**config.mk**
```make
export PLATFORM = asap7
export DESIGN_NAME = pipe_id_ex_skid
export DESIGN_NICKNAME = d
export VERILOG_FILES = /design/src/rtl/pipe_pkg.sv /design/src/rtl/pipe_skid_buf.sv /design/src/rtl/pipe_id_ex_skid.sv
export SDC_FILE = /design/constraint.sdc
export NUM_CORES = 1
export LEC_CHECK = 0
export BUFFER_PORTS_ARGS = -buffer_cell BUFx2_ASAP7_75t_R
export CAP_MARGIN = 5
export CORE_UTILIZATION = 51
export CORNER = BC
export CTS_BUF_LIST = BUFx16f_ASAP7_75t_R
export DETAILED_ROUTE_END_ITERATION = 8
export GPL_ROUTABILITY_DRIVEN = 0
export PLACE_DENSITY = 0.78
export SKIP_LAST_GASP = 1
export SYNTH_ARGS = -nofsm -noshare
export SYNTH_HDL_FRONTEND = slang
export SYNTH_SLANG_ARGS = --single-unit
```
**constraint.sdc**
```tcl
# times in ps, capacitances in fF
create_clock -name CLK -period 1730 [get_ports CLK]
set_input_delay 519 -clock CLK [delete_from_list [all_inputs] [get_ports CLK]]
set_output_delay 519 -clock CLK [all_outputs]
set_load 5 [all_outputs]
```
**src/rtl/pipe_pkg.sv**
```systemverilog
// Shared types for the ID/EX pipeline stage: decoded control bundle,
// skid-buffer state encoding and the all-zero control word.
package pipe_pkg;

  localparam int unsigned A3_W = 4;

  typedef struct packed {
    logic            RF_WE;
    logic [A3_W-1:0] A3;
    logic [1:0]      BranchSelect;
    logic            ALUOpBSelect;
    logic [1:0]      ALUControl;
    logic            SetFlags;
    logic            MemWE;
    logic            WBSelect;
  } id_ex_ctrl_t;

  typedef enum logic [1:0] {
    EMPTY = 2'd0,
    ONE   = 2'd1,
    FULL  = 2'd2
  } pipe_state_t;

  localparam id_ex_ctrl_t CTRL_NOP = '0;

  // Side-effecting strobes must never fire on a bubble.
  function automatic id_ex_ctrl_t gate_strobes(input id_ex_ctrl_t c, input logic v);
    id_ex_ctrl_t g;
    g = c;
    if (!v) begin
      g.RF_WE        = 1'b0;
      g.MemWE        = 1'b0;
      g.SetFlags     = 1'b0;
      g.BranchSelect = '0;
    end
    return g;
  endfunction

endpackage

```
**src/rtl/pipe_skid_buf.sv**
```systemverilog
// Generic two-entry valid/ready skid buffer with synchronous flush.
// Ready is decoded from the state register only, so it is fully registered.
import pipe_pkg::*;

module pipe_skid_buf #(
  parameter int unsigned W = 8
) (
  input  logic         i_clk,
  input  logic         i_rst,
  input  logic         i_flush,
  input  logic         i_valid,
  output logic         o_ready,
  input  logic [W-1:0] i_data,
  output logic         o_valid,
  input  logic         i_ready,
  output logic [W-1:0] o_data
);

  pipe_state_t  r_state;
  pipe_state_t  w_state_nxt;
  logic [W-1:0] r_main;
  logic [W-1:0] r_skid;
  logic         w_accept;
  logic         w_pop;
  logic         w_load_main_in;
  logic         w_load_main_skid;
  logic         w_load_skid;

  assign o_ready  = (r_state != FULL);
  assign o_valid  = (r_state != EMPTY);
  assign o_data   = r_main;
  assign w_accept = i_valid && o_ready && !i_flush;
  assign w_pop    = o_valid && i_ready;

  always_comb begin
    w_state_nxt      = r_state;
    w_load_main_in   = 1'b0;
    w_load_main_skid = 1'b0;
    w_load_skid      = 1'b0;
    if (i_flush) begin
      w_state_nxt = EMPTY;
    end else begin
      case (r_state)
        EMPTY: begin
          if (w_accept) begin
            w_load_main_in = 1'b1;
            w_state_nxt    = ONE;
          end
        end
        ONE: begin
          if (w_accept && w_pop) begin
            w_load_main_in = 1'b1;
          end else if (w_accept) begin
            w_load_skid = 1'b1;
            w_state_nxt = FULL;
          end else if (w_pop) begin
            w_state_nxt = EMPTY;
          end
        end
        FULL: begin
          if (w_pop) begin
            w_load_main_skid = 1'b1;
            w_state_nxt      = ONE;
          end
        end
        default: w_state_nxt = EMPTY;
      endcase
    end
  end

  always_ff @(posedge i_clk or posedge i_rst) begin
    if (i_rst) begin
      r_state <= EMPTY;
    end else begin
      r_state <= w_state_nxt;
    end
  end

  always_ff @(posedge i_clk or posedge i_rst) begin
    if (i_rst) begin
      r_main <= '0;
      r_skid <= '0;
    end else begin
      if (w_load_main_in) begin
        r_main <= i_data;
      end else if (w_load_main_skid) begin
        r_main <= r_skid;
      end
      if (w_load_skid) begin
        r_skid <= i_data;
      end
    end
  end

endmodule

```
**src/rtl/pipe_id_ex_skid.sv**
```systemverilog
// ID/EX stage: skid-buffered operands, immediate and control, with strobe
// gating on bubbles and a saturating backpressure (stall) counter.
import pipe_pkg::*;

module pipe_id_ex_skid #(
  parameter int unsigned N     = 32,
  parameter int unsigned LANES = 4,
  parameter int unsigned A3W   = 4,
  parameter int unsigned CNTW  = 16
) (
  input  logic                 CLK,
  input  logic                 RST,
  input  logic                 in_valid,
  output logic                 in_ready,
  input  logic                 flush,
  input  logic [LANES*N-1:0]   RD1_i,
  input  logic [LANES*N-1:0]   RD2_i,
  input  logic [N-1:0]         Extend_i,
  input  id_ex_ctrl_t          Ctrl_i,
  output logic                 out_valid,
  input  logic                 out_ready,
  output logic [LANES*N-1:0]   RD1_o,
  output logic [LANES*N-1:0]   RD2_o,
  output logic [N-1:0]         Extend_o,
  output id_ex_ctrl_t          Ctrl_o,
  output logic [CNTW-1:0]      stall_cnt
);

  localparam int unsigned PW = 2 * LANES * N + N + $bits(id_ex_ctrl_t);

  // The control struct fixes the destination index width to the register file's.
  if (A3W != A3_W) begin : g_a3w_mismatch
    $error("pipe_id_ex_skid: A3W must equal pipe_pkg::A3_W");
  end

  logic [PW-1:0]   w_payload_in;
  logic [PW-1:0]   w_payload_out;
  id_ex_ctrl_t     w_ctrl_q;
  logic [CNTW-1:0] r_stall_cnt;

  assign w_payload_in = {RD1_i, RD2_i, Extend_i, Ctrl_i};

  pipe_skid_buf #(
    .W (PW)
  ) u_skid (
    .i_clk   (CLK),
    .i_rst   (RST),
    .i_flush (flush),
    .i_valid (in_valid),
    .o_ready (in_ready),
    .i_data  (w_payload_in),
    .o_valid (out_valid),
    .i_ready (out_ready),
    .o_data  (w_payload_out)
  );

  assign {RD1_o, RD2_o, Extend_o, w_ctrl_q} = w_payload_out;

  always_comb begin
    Ctrl_o = gate_strobes(w_ctrl_q, out_valid);
  end

  always_ff @(posedge CLK or posedge RST) begin
    if (RST) begin
      r_stall_cnt <= '0;
    end else if (in_valid && !in_ready && (r_stall_cnt != '1)) begin
      r_stall_cnt <= r_stall_cnt + CNTW'(1);
    end
  end

  assign stall_cnt = r_stall_cnt;

endmodule

```
==> qor.csv, run 1 <==
metric,value,unit
status,"finished, violations left",
violations,slew limit,
firstDrtPassIters,4,
cp.required,1777,ps
dieWidth,30.7,microns
crit_type,in2reg,
worstSetupEndpointType,flop,
synth-async-reset-ratio,100,%
synth_seq_cells,620,
layout-drive-gt1-share,37.6,%
hold_buffers,0,
grt_max_degree,124,
grt_first_pass_wirelength,13800,microns
seq_area,235,sq um
ys_top_cells_by_area,"DFFASRHQNx1, AO222x2, OA21x2",
cts_resized,0,
leakagePower,205,nW
vias_per_cell,7.37,
synth_cell_types,26,
synth-main-ff-cell,DFFASRHQNx1,
period_needed,910,ps
finalHoldViolCount,0,
dp_hpwl,6400,microns
dp_cells,3762,
postLayoutCoreUtil,58.0,%
cts.clk_slew.worst_paths,16,ps
drv_slew,37,
die_h,30.7,microns
worstMarginPinSlew,330,ps
holdWs,44.8,ps
yosysWarnings,1,
num_io_pins,625,
drt_iter0_markers,1001,
rows,106,
finClkSkew,12.5,ps
crit_path_start_kind,primary input,
start_util,51.4,%
postSynthCellCount,2698,
ctsLongestPathBuffers,3,
cts_buffers,31,
layout.cells.non_filler,3819,
cts.sinks,620,
ir_worst_vdd,0.00132,V
cts-root-buf,BUFx16f,
cp_data_arrival_time,957,ps
filler_cell_count,3931,
ys_seq_area_share,55.8,%
grt_usage,11.3,%
clk_latency,69,ps
syn_area,421,sq um
rsz0062_at_grt,false,
port_buffers,624,
wl_per_cell,2.41,microns
slew_headroom,-3.11,%
n_antenna_cell,0,
wl,9210,microns
power_density,3350,nW/um^2
die_area,945,sq um
cts_setup_buffers,0,
finalSetupTns,0,ps
hp-class,reg2reg,
core,821,sq um
antenna_left,0,
overflow,0,
synthToLayoutAreaGrowth,13.0,%
layout_setup_ws,820,ps
num_vias,28100,
fin_area,476,sq um
ctsHtreeMaxLevel,1,
nets,3836,
cap_viol_max_count,0,
crit_fanout,120,
placed_area,464,sq um
multiInputGateArea,118,sq um
first_global_vias,24200,
drc,0,
finalPower,1.60,mW
max_freq,1100,MHz
avgSynthCellArea,0.156,sq um
post-route-period-util,52.6,%
setup_violations,0,
cts_tree,built,
pre_cts_ws,834,ps
yosysTopAreaCell,DFFASRHQNx1,
synth_top_area_share,55.8,%
[power breakdown]
group / switching (mW) / internal, mW
clock: 0.192 / 0.171
combinational: 0.271 / 0.239
sequential: 0.0743 / 0.650
total: 0.537 / 1.06
[synthesized netlist by cell type, types with 2 or more instances]
master         n
AND5x1         3
INVx1        625
OR4x1          7
AO21x1         4
BUFx6f        19
DFFASRHQNx1  620
BUFx3         53
NAND2x1      306
NOR2x1        10
XNOR2x2       14
AND3x1         5
AND4x1         5
AO222x2      301
OR2x2          5
OR3x1          7
OA211x2        5
OAI21x1        3
BUFx2        370
OR5x1          3
BUFx4f         4
AOI21x1        2
BUFx12f       22
OA21x2       302
[layout make-up]
class,instances,share of cell area (%)
Tie cell,620,5.69
Sequential cell,620,49.4
Tap cell,266,1.63
Inverter,626,5.76
Timing Repair Buffer,648,10.1
Clock buffer,31,2.09
Clock inverter,25,0.465
Multi-Input combinational cell,983,24.9
[cells in the final DEF (no fill, tap or decap), drive strengths merged]
cell | netlist | final
AND5 | 3 | 3
OR3 | 7 | 7
DFFASRHQN | 620 | 620
OR4 | 7 | 7
OA211 | 5 | 5
XNOR2 | 14 | 14
CKINVDC | 0 | 2
TIEHI | 1 | 620
OR2 | 5 | 5
BUF | 468 | 679
OAI21 | 3 | 3
OA21 | 302 | 302
AND3 | 5 | 5
AO21 | 4 | 4
AO222 | 301 | 301
NOR2 | 10 | 10
NAND2 | 306 | 306
AND2 | 1 | 1
AND4 | 5 | 5
OR5 | 3 | 3
INV | 626 | 649
AOI21 | 2 | 2
[metal layers]
layer / routed length (microns) / track usage, %
M2: 2950 / 27.3
M3: 4060 / 20.1
M4: 1610 / 4.86
M5: 585 / 4.04
M6: 0 / 0
M7: 7 / 0.0831
[flip-flops by register name, indices dropped and copies added, names as in the netlist]
signal and cells:
u_skid.r_skid 301, u_skid.r_state 2, u_skid.o_data 301, stall_cnt 16
[worst max-delay path, stage by stage]
cell and delay, ps:
BUFx2 18, OR2x2 21, OR3x4 86, BUFx3 70
BUFx6f 49, NAND2x1 40, OA21x2 21
[path summary, 6_finish.rpt]
path / start / cells after the start / endpoint / slack [ps]
worst max-delay path: out_ready / 7 / u_skid.r_skid[200]$_DFFE_PP0P_ / 820
worst min register to register: stall_cnt[15]$_DFFE_PP0P_ / 1 / stall_cnt[15]$_DFFE_PP0P_ / 45
min in group asynchronous: RST / 2 / u_skid.r_skid[276]$_DFFE_PP0P_ / 480
worst max register to register: u_skid.r_state[0]$_DFFE_PP0P_ / 6 / u_skid.r_skid[200]$_DFFE_PP0P_ / 1216
max in group asynchronous: RST / 4 / u_skid.o_data[104]$_DFFE_PP0P_ / 954
worst min-delay path: stall_cnt[15]$_DFFE_PP0P_ / 1 / stall_cnt[15]$_DFFE_PP0P_ / 45
[logic make-up after synthesis]
kind of cell	Yosys count	synth area share, %
AO/OA/AOI/OAI	617	20.2
flip-flops	620	55.8
other	1	0.0104
XOR/XNOR	14	0.533
AND/OR/NAND/NOR	352	7.39
buffers and inverters	1094	16.1
Note: power is estimated with default switching activity, not from simulation.
==> inputs of run 2 (changes only) <==
clock period = 780 ps   (was 1730 ps; I/O delays follow)
==> run 2 against run 1 <==
Against the previous run: the flow still finishes with violations (slew limit); clock-buffer cell count did not move; sequential share of layout area fell by 0.25 points; critical path depth fell by 1; clock power rose by 120%; wire length rose by 1.0%; core utilization rose by 0.30 points; flip-flop and latch count did not move; largest power group unchanged; first-iteration DRC count fell by 10%; combinational power rose by 120%; global-route usage rose by 0.14 points.
==> qor.csv, run 2 (same netlist as run 1, synthesis figures left out) <==
metric,value,unit,change
slowest_stage,OR3x4,,
antenna_left,0,,unchanged
hold_buffers,0,,unchanged
firstDrtPassIters,6,,+2
start_util,51.4,%,unchanged
cts_buffers,31,,unchanged
worstMarginPinSlew,370,ps,+40.2 ps
ctsLongestPathBuffers,3,,unchanged
fin_area,479,sq um,+0.51%
layout-drive-gt1-share,38.0,%,+0.39 points
dieWidth,30.7,microns,unchanged
leakagePower,209,nW,+1.6%
final_cell_mix,"INVx1, BUFx2, DFFASRHQNx1, TIEHIx1, NAND2x1",,
overflow,0,,unchanged
final_common_cell,INVx1,,
cts-root-buf,BUFx16f,,
status,"finished, violations left",,
cap_viol_max_count,0,,unchanged
pwr-share-clk,22.9,%,about the same
violations,slew limit,,
routed-wl-m4,1670,microns,+4.0%
combPwrFrac,31.9,%,about the same
cp.required,829,ps,-948 ps
dp_hpwl,6690,microns,+4.6%
crit_path_cell_trace,"BUFx2, OR2x2, OR3x4, BUFx6f, NAND2x1, OA21x2",,
finClkSkew,8.26,ps,-4.28 ps
rows,106,,unchanged
cts.clk_slew.worst_paths,15,ps,about the same
cts_resized,0,,unchanged
worstSetupEndpointType,flop,,
swShare,33.8,%,+0.14 points
grt_usage,11.4,%,+0.14 points
layout_setup_ws,312,ps,-508 ps
setup_violations,0,,unchanged
rsz0062_at_grt,false,,
finalSetupTns,0,ps,unchanged
p_switching,1.20,mW,+120%
nets,3859,,+0.60%
finalPower,3.55,mW,+120%
first_global_vias,24600,,+1.7%
slew_headroom,-15.7,%,-13 points
crit_path_start_kind,primary input,,
finalHoldViolCount,0,,unchanged
wl_m3,4200,microns,+3.3%
max_freq,2140,MHz,
ir_worst_vdd,0.00273,V,+110%
grt_max_degree,153,,+23%
clk_latency,67,ps,-2 ps
drc,0,,unchanged
holdWs,43.4,ps,-1.37 ps
worst_path_largest_cell_delay,78,ps,-8 ps
wl,9300,microns,+1.0%
num_io_pins,625,,unchanged
core,821,sq um,unchanged
die_h,30.7,microns,unchanged
cts_tree,built,,
m2_length,2900,microns,-1.7%
cts.sinks,620,,unchanged
pre_cts_ws,275,ps,-559 ps
crit_fanout,93,,-23%
wl_per_cell,2.42,microns,+0.37%
vias_per_cell,7.35,,-0.24%
cp_top_family,simple AND/OR/NAND/NOR gates,,
num_vias,28200,,+0.39%
critPathBufInv,2,,-1
drt_iter0_markers,898,,-10%
port_buffers,624,,unchanged
n_antenna_cell,0,,unchanged
cts_setup_buffers,0,,unchanged
placed_area,466,sq um,+0.55%
post-route-period-util,60.0,%,
cp_data_arrival_time,517,ps,-440 ps
p_int,2.35,mW,+120%
power_density,7420,nW/um^2,+120%
crit_type,in2reg,,
hp-class,reg2reg,,
seq_power_share,45.3,%,about the same
period_needed,468,ps,
drv_slew,42,,+14%
synthToLayoutAreaGrowth,13.6,%,
grt_first_pass_wirelength,13800,microns,+0.43%
die_area,945,sq um,unchanged
ctsHtreeMaxLevel,1,,unchanged
worst-r2r-setup-slack,424,ps,-792 ps
-- run 2: path summary, 6_finish.rpt --
kind	startpoint	endpoint	cells after the start
setup / recovery	out_ready	u_skid.r_skid[225]$_DFFE_PP0P_	6
hold / removal	stall_cnt[15]$_DFFE_PP0P_	stall_cnt[15]$_DFFE_PP0P_	1
max in group asynchronous	RST	u_skid.r_skid[56]$_DFFE_PP0P_	3
hold reg to reg	stall_cnt[15]$_DFFE_PP0P_	stall_cnt[15]$_DFFE_PP0P_	1
setup reg to reg	u_skid.r_state[0]$_DFFE_PP0P_	u_skid.r_skid[225]$_DFFE_PP0P_	5
min in group asynchronous	RST	u_skid.o_data[242]$_DFFE_PP0P_	2
-- run 2: stage by stage --
step,instances,util (%)
2_1_floorplan,3317,-
4_1_cts,3843,58.3
5_1_grt,3843,58.3
3_3_place_gp,3786,56.8
6_report,3843,58.3
3_5_place_dp,3786,56.8
-- run 2: per-layer routing --
metal	up-vias	global-route usage, %	part of all wire, %
M5	6	3.57	5.7
M7	-	0	0.011
M4	413	5.13	18
M6	2	0	0.043
M1	9690	-	-
M3	2649	21.2	45
M2	15500	26.9	31
-- run 2: area by class of cell --
type,instances,area (sq um)
Clock inverter,26,2.42
Timing Repair Buffer,671,50.4
Tie cell,620,27.1
Fill cell,3945,342
Clock buffer,31,9.94
Multi-Input combinational cell,983,118
Sequential cell,620,235
Inverter,626,27.5
Tap cell,266,7.76
-- run 2: power by group through the flow --
stage | clock network [mW] | logic, mW | registers, mW
5_1_grt | 0.846 | 1.18 | 1.62
3_5_place_dp | 0 | 1.13 | 1.63
4_1_cts | 0.814 | 1.13 | 1.61
6_report | 0.811 | 1.13 | 1.61
3_3_place_gp | 0 | 1.11 | 1.63
2_1_floorplan | 0 | 0.998 | 1.63
==> inputs of run 3 (changes only) <==
ABC_AREA = 1   (was not set)
CORE_UTILIZATION = 57   (was 51)
PLACE_DENSITY = 0.82   (was 0.78)
clock period = 465 ps   (was 780 ps; I/O delays follow)
==> run 3 against run 2 <==
Against the previous run: the flow still finishes with violations (slew limit); sequential share of layout area decreased by 3.4 points; via count increased by 3.8%; worst setup slack got worse by 200 ps; largest cell class unchanged; combinational power increased by 77%; largest power group unchanged.
==> qor.csv, run 3 <==
metric,value,unit,change
synth_common_cells,"NOR2x1, DFFASRHQNx1, BUFx2, INVx1, AOI21x1",,
cts_buffers,31,,unchanged
ctsLongestPathBuffers,3,,unchanged
synth_compound_area_share,22.8,%,+2.6 points
yosysTopAreaCell,DFFASRHQNx1,,
pwr-share-clk,20.8,%,-2.1 points
nets,4216,,+9.3%
hp-class,reg2reg,,
yosysWarnings,1,,unchanged
first_global_vias,27000,,+9.4%
grt_usage,12.3,%,+0.87 points
cts.sinks,620,,unchanged
combPwrFrac,30.8,%,-1.1 points
p_int,4.17,mW,+77%
clk_latency,68,ps,about the same
synthToLayoutAreaGrowth,13.3,%,
grt_first_pass_wirelength,14500,microns,+5.3%
leakagePower,225,nW,+8.0%
overflow,0,,unchanged
pre_cts_ws,90.4,ps,-185 ps
crit_path_start_kind,flop,,
die_h,30.2,microns,-1.8%
post-route-period-util,75.2,%,
hold_buffers,0,,unchanged
synth-main-ff-cell,DFFASRHQNx1,,
syn_area,453,sq um,+7.6%
synth_cell_types,25,,-3.8%
p_switching,2.33,mW,+94%
die_area,912,sq um,-3.5%
cap_viol_max_count,0,,unchanged
synth_top_area_share,51.8,%,-3.9 points
r2r-end,u_skid.o_data[125]$_DFFE_PP0P_,,
drc,0,,unchanged
drt_iter0_markers,670,,-25%
vias_per_cell,6.99,,-4.9%
slew_headroom,-5.87,%,+9.8 points
worst-r2r-setup-slack,148,ps,-276 ps
rows,104,,-1.9%
crit_fanout,8,,-91%
ir_worst_vdd,0.00618,V,+130%
wl,9420,microns,+1.2%
ys_seq_area_share,51.8,%,-3.9 points
seq_power_share,48.5,%,+3.2 points
finalHoldViolCount,0,,unchanged
postSynthCellCount,3026,,+12%
worst_path_largest_cell_delay,73,ps,-5 ps
num_io_pins,625,,unchanged
crit_start,u_skid.r_state[0]$_DFFE_PP0P_,,
max_freq,2860,MHz,
slowest_stage,DFFASRHQNx1,,
period_needed,350,ps,
avgSynthCellArea,0.150,sq um,-4.1%
synth-async-reset-ratio,100,%,unchanged
crit_top_cell,INVx3,,
final_cell_mix,"NOR2x1, BUFx2, DFFASRHQNx1, TIEHIx1, INVx1",,
endpoint,in_ready,,
dp_hpwl,7020,microns,+4.8%
cts.clk_slew.worst_paths,14,ps,about the same
worstSetupEndpointType,output port,,
ys_top_cells_by_area,"DFFASRHQNx1, NOR2x1, AOI21x1",,
synth-adder-area-share,0,%,unchanged
drv_slew,24,,-43%
core,790,sq um,-3.7%
layout-drive-gt1-share,25.2,%,-13 points
synth_comb_area_leader,compound AO/OA/AOI/OAI gates,,
reg2reg_from,u_skid.r_state[0]$_DFFE_PP0P_,,
power_density,12600,nW/um^2,+70%
yosysMostFrequentCell,NOR2x1,,
port_buffers,624,,unchanged
cts-root-buf,BUFx16f,,
cp_data_arrival_time,210,ps,-307 ps
yosys.area_share.simple,13.1,%,+5.7 points
dieWidth,30.2,microns,-1.8%
status,"finished, violations left",,
wl_per_cell,2.25,microns,-7.2%
ctsHtreeMaxLevel,1,,unchanged
crit_type,reg2out,,
cp.required,326,ps,-503 ps
synth-xor-area-share,0.318,%,-0.21 points
synth_seq_cells,620,,unchanged
violations,slew limit,,
setup_violations,0,,unchanged
num_vias,29300,,+3.8%
worstRegToRegCells,5,,unchanged
start_util,57.4,%,+6.0 points
cts_resized,0,,unchanged
swShare,35.9,%,+2.1 points
finalSetupTns,0,ps,unchanged
cts_tree,built,,
worstMarginPinSlew,339,ps,-31.4 ps
layout_setup_ws,115,ps,-197 ps
rsz0062_at_grt,false,,
antenna_left,0,,unchanged
finClkSkew,8.40,ps,+0.142 ps
final_common_cell,NOR2x1,,
grt_max_degree,170,,+11%
firstDrtPassIters,4,,-2
crit_path_cell_trace,"INVx3, NOR2x2, INVx3, BUFx2",,
layout.cells.non_filler,4193,,+9.1%
n_antenna_cell,0,,unchanged
cts_setup_buffers,0,,unchanged
dp_cells,4138,,+9.3%
[run 3: cell types whose count changed after synthesis, sizes merged, moves of 299 or more]
cell   before  now
AO222     301    0
AOI21       2  316
NOR2       10  633
OAI21       3  309
AO21        4  303
INV       626  326
OA21      302    1
[run 3: final cells by class]
| type | instances | area, sq um |
|---|---|---|
| Multi-Input combinational cell | 1613 | 164 |
| Tap cell | 261 | 7.61 |
| Clock inverter | 24 | 2.00 |
| Inverter | 326 | 14.5 |
| Fill cell | 3953 | 276 |
| Tie cell | 620 | 27.1 |
| Sequential cell | 620 | 235 |
| Timing Repair Buffer | 698 | 53.8 |
| Clock buffer | 31 | 9.94 |
[run 3: per-stage QoR]
| step | power [mW] | utilization, % | instance area, sq um | hold slack (ps) |
|---|---|---|---|---|
| finish | 6.50 | 65.1 | 514 | 38.0 |
| global route | 6.67 | 65.1 | 514 | 38.8 |
| CTS | 6.50 | 65.1 | 514 | 38.1 |
| detailed placement | 5.18 | 63.5 | 502 | 38.0 |
| global placement | 5.14 | 63.5 | 502 | 37.8 |
| floorplan | 4.91 | - | 481 | 36.9 |
[run 3: routing by layer]
metal  routed length [microns]  GRT usage (%)  vias up
M1                           -              -    10400
M2                        3090           29.1    16300
M6                           0              0        0
M4                        1290           3.88      414
M7                           0              0        -
M5                         507           3.58        2
M3                        4530           24.1     2252
[run 3: critical path, delay by kind of cell (launching register included)]
family / cells / cell delay [ps]
DFF: 1 / 73
buffers and inverters: 3 / 52
and+or+nand+nor: 1 / 15
[run 3: worst min path at each step]
stage	end	cells after the start	startpoint	slack, ps
2_1_floorplan	u_skid.o_data[274]$_DFFE_PP0P_	1	u_skid.o_data[274]$_DFFE_PP0P_	37
3_3_place_gp	u_skid.o_data[271]$_DFFE_PP0P_	1	u_skid.o_data[271]$_DFFE_PP0P_	38
3_5_place_dp	u_skid.o_data[225]$_DFFE_PP0P_	1	u_skid.o_data[225]$_DFFE_PP0P_	38
4_1_cts	u_skid.o_data[225]$_DFFE_PP0P_	1	u_skid.o_data[225]$_DFFE_PP0P_	38
5_1_grt	u_skid.o_data[222]$_DFFE_PP0P_	1	u_skid.o_data[222]$_DFFE_PP0P_	39
6_report	u_skid.o_data[224]$_DFFE_PP0P_	1	u_skid.o_data[224]$_DFFE_PP0P_	38
[run 3: cells by family (layout without fill, tap and decap cells)]
family                    after synthesis  in the layout
AOI/OAI and AO/OA                     932            932
and+or+nand+nor                       672            672
buffers and inverters                 792           1079
xor gates and xnor gates                9              9
DFF                                   620            620
other                                   1            620
[run 3: power by group through the flow]
stage | Combinational [mW] | Clock [mW] | Sequential, mW
6_report | 2.00 | 1.35 | 3.15
5_1_grt | 2.08 | 1.41 | 3.18
4_1_cts | 2.00 | 1.36 | 3.15
3_5_place_dp | 2.00 | 0 | 3.18
3_3_place_gp | 1.97 | 0 | 3.18
2_1_floorplan | 1.77 | 0 | 3.15
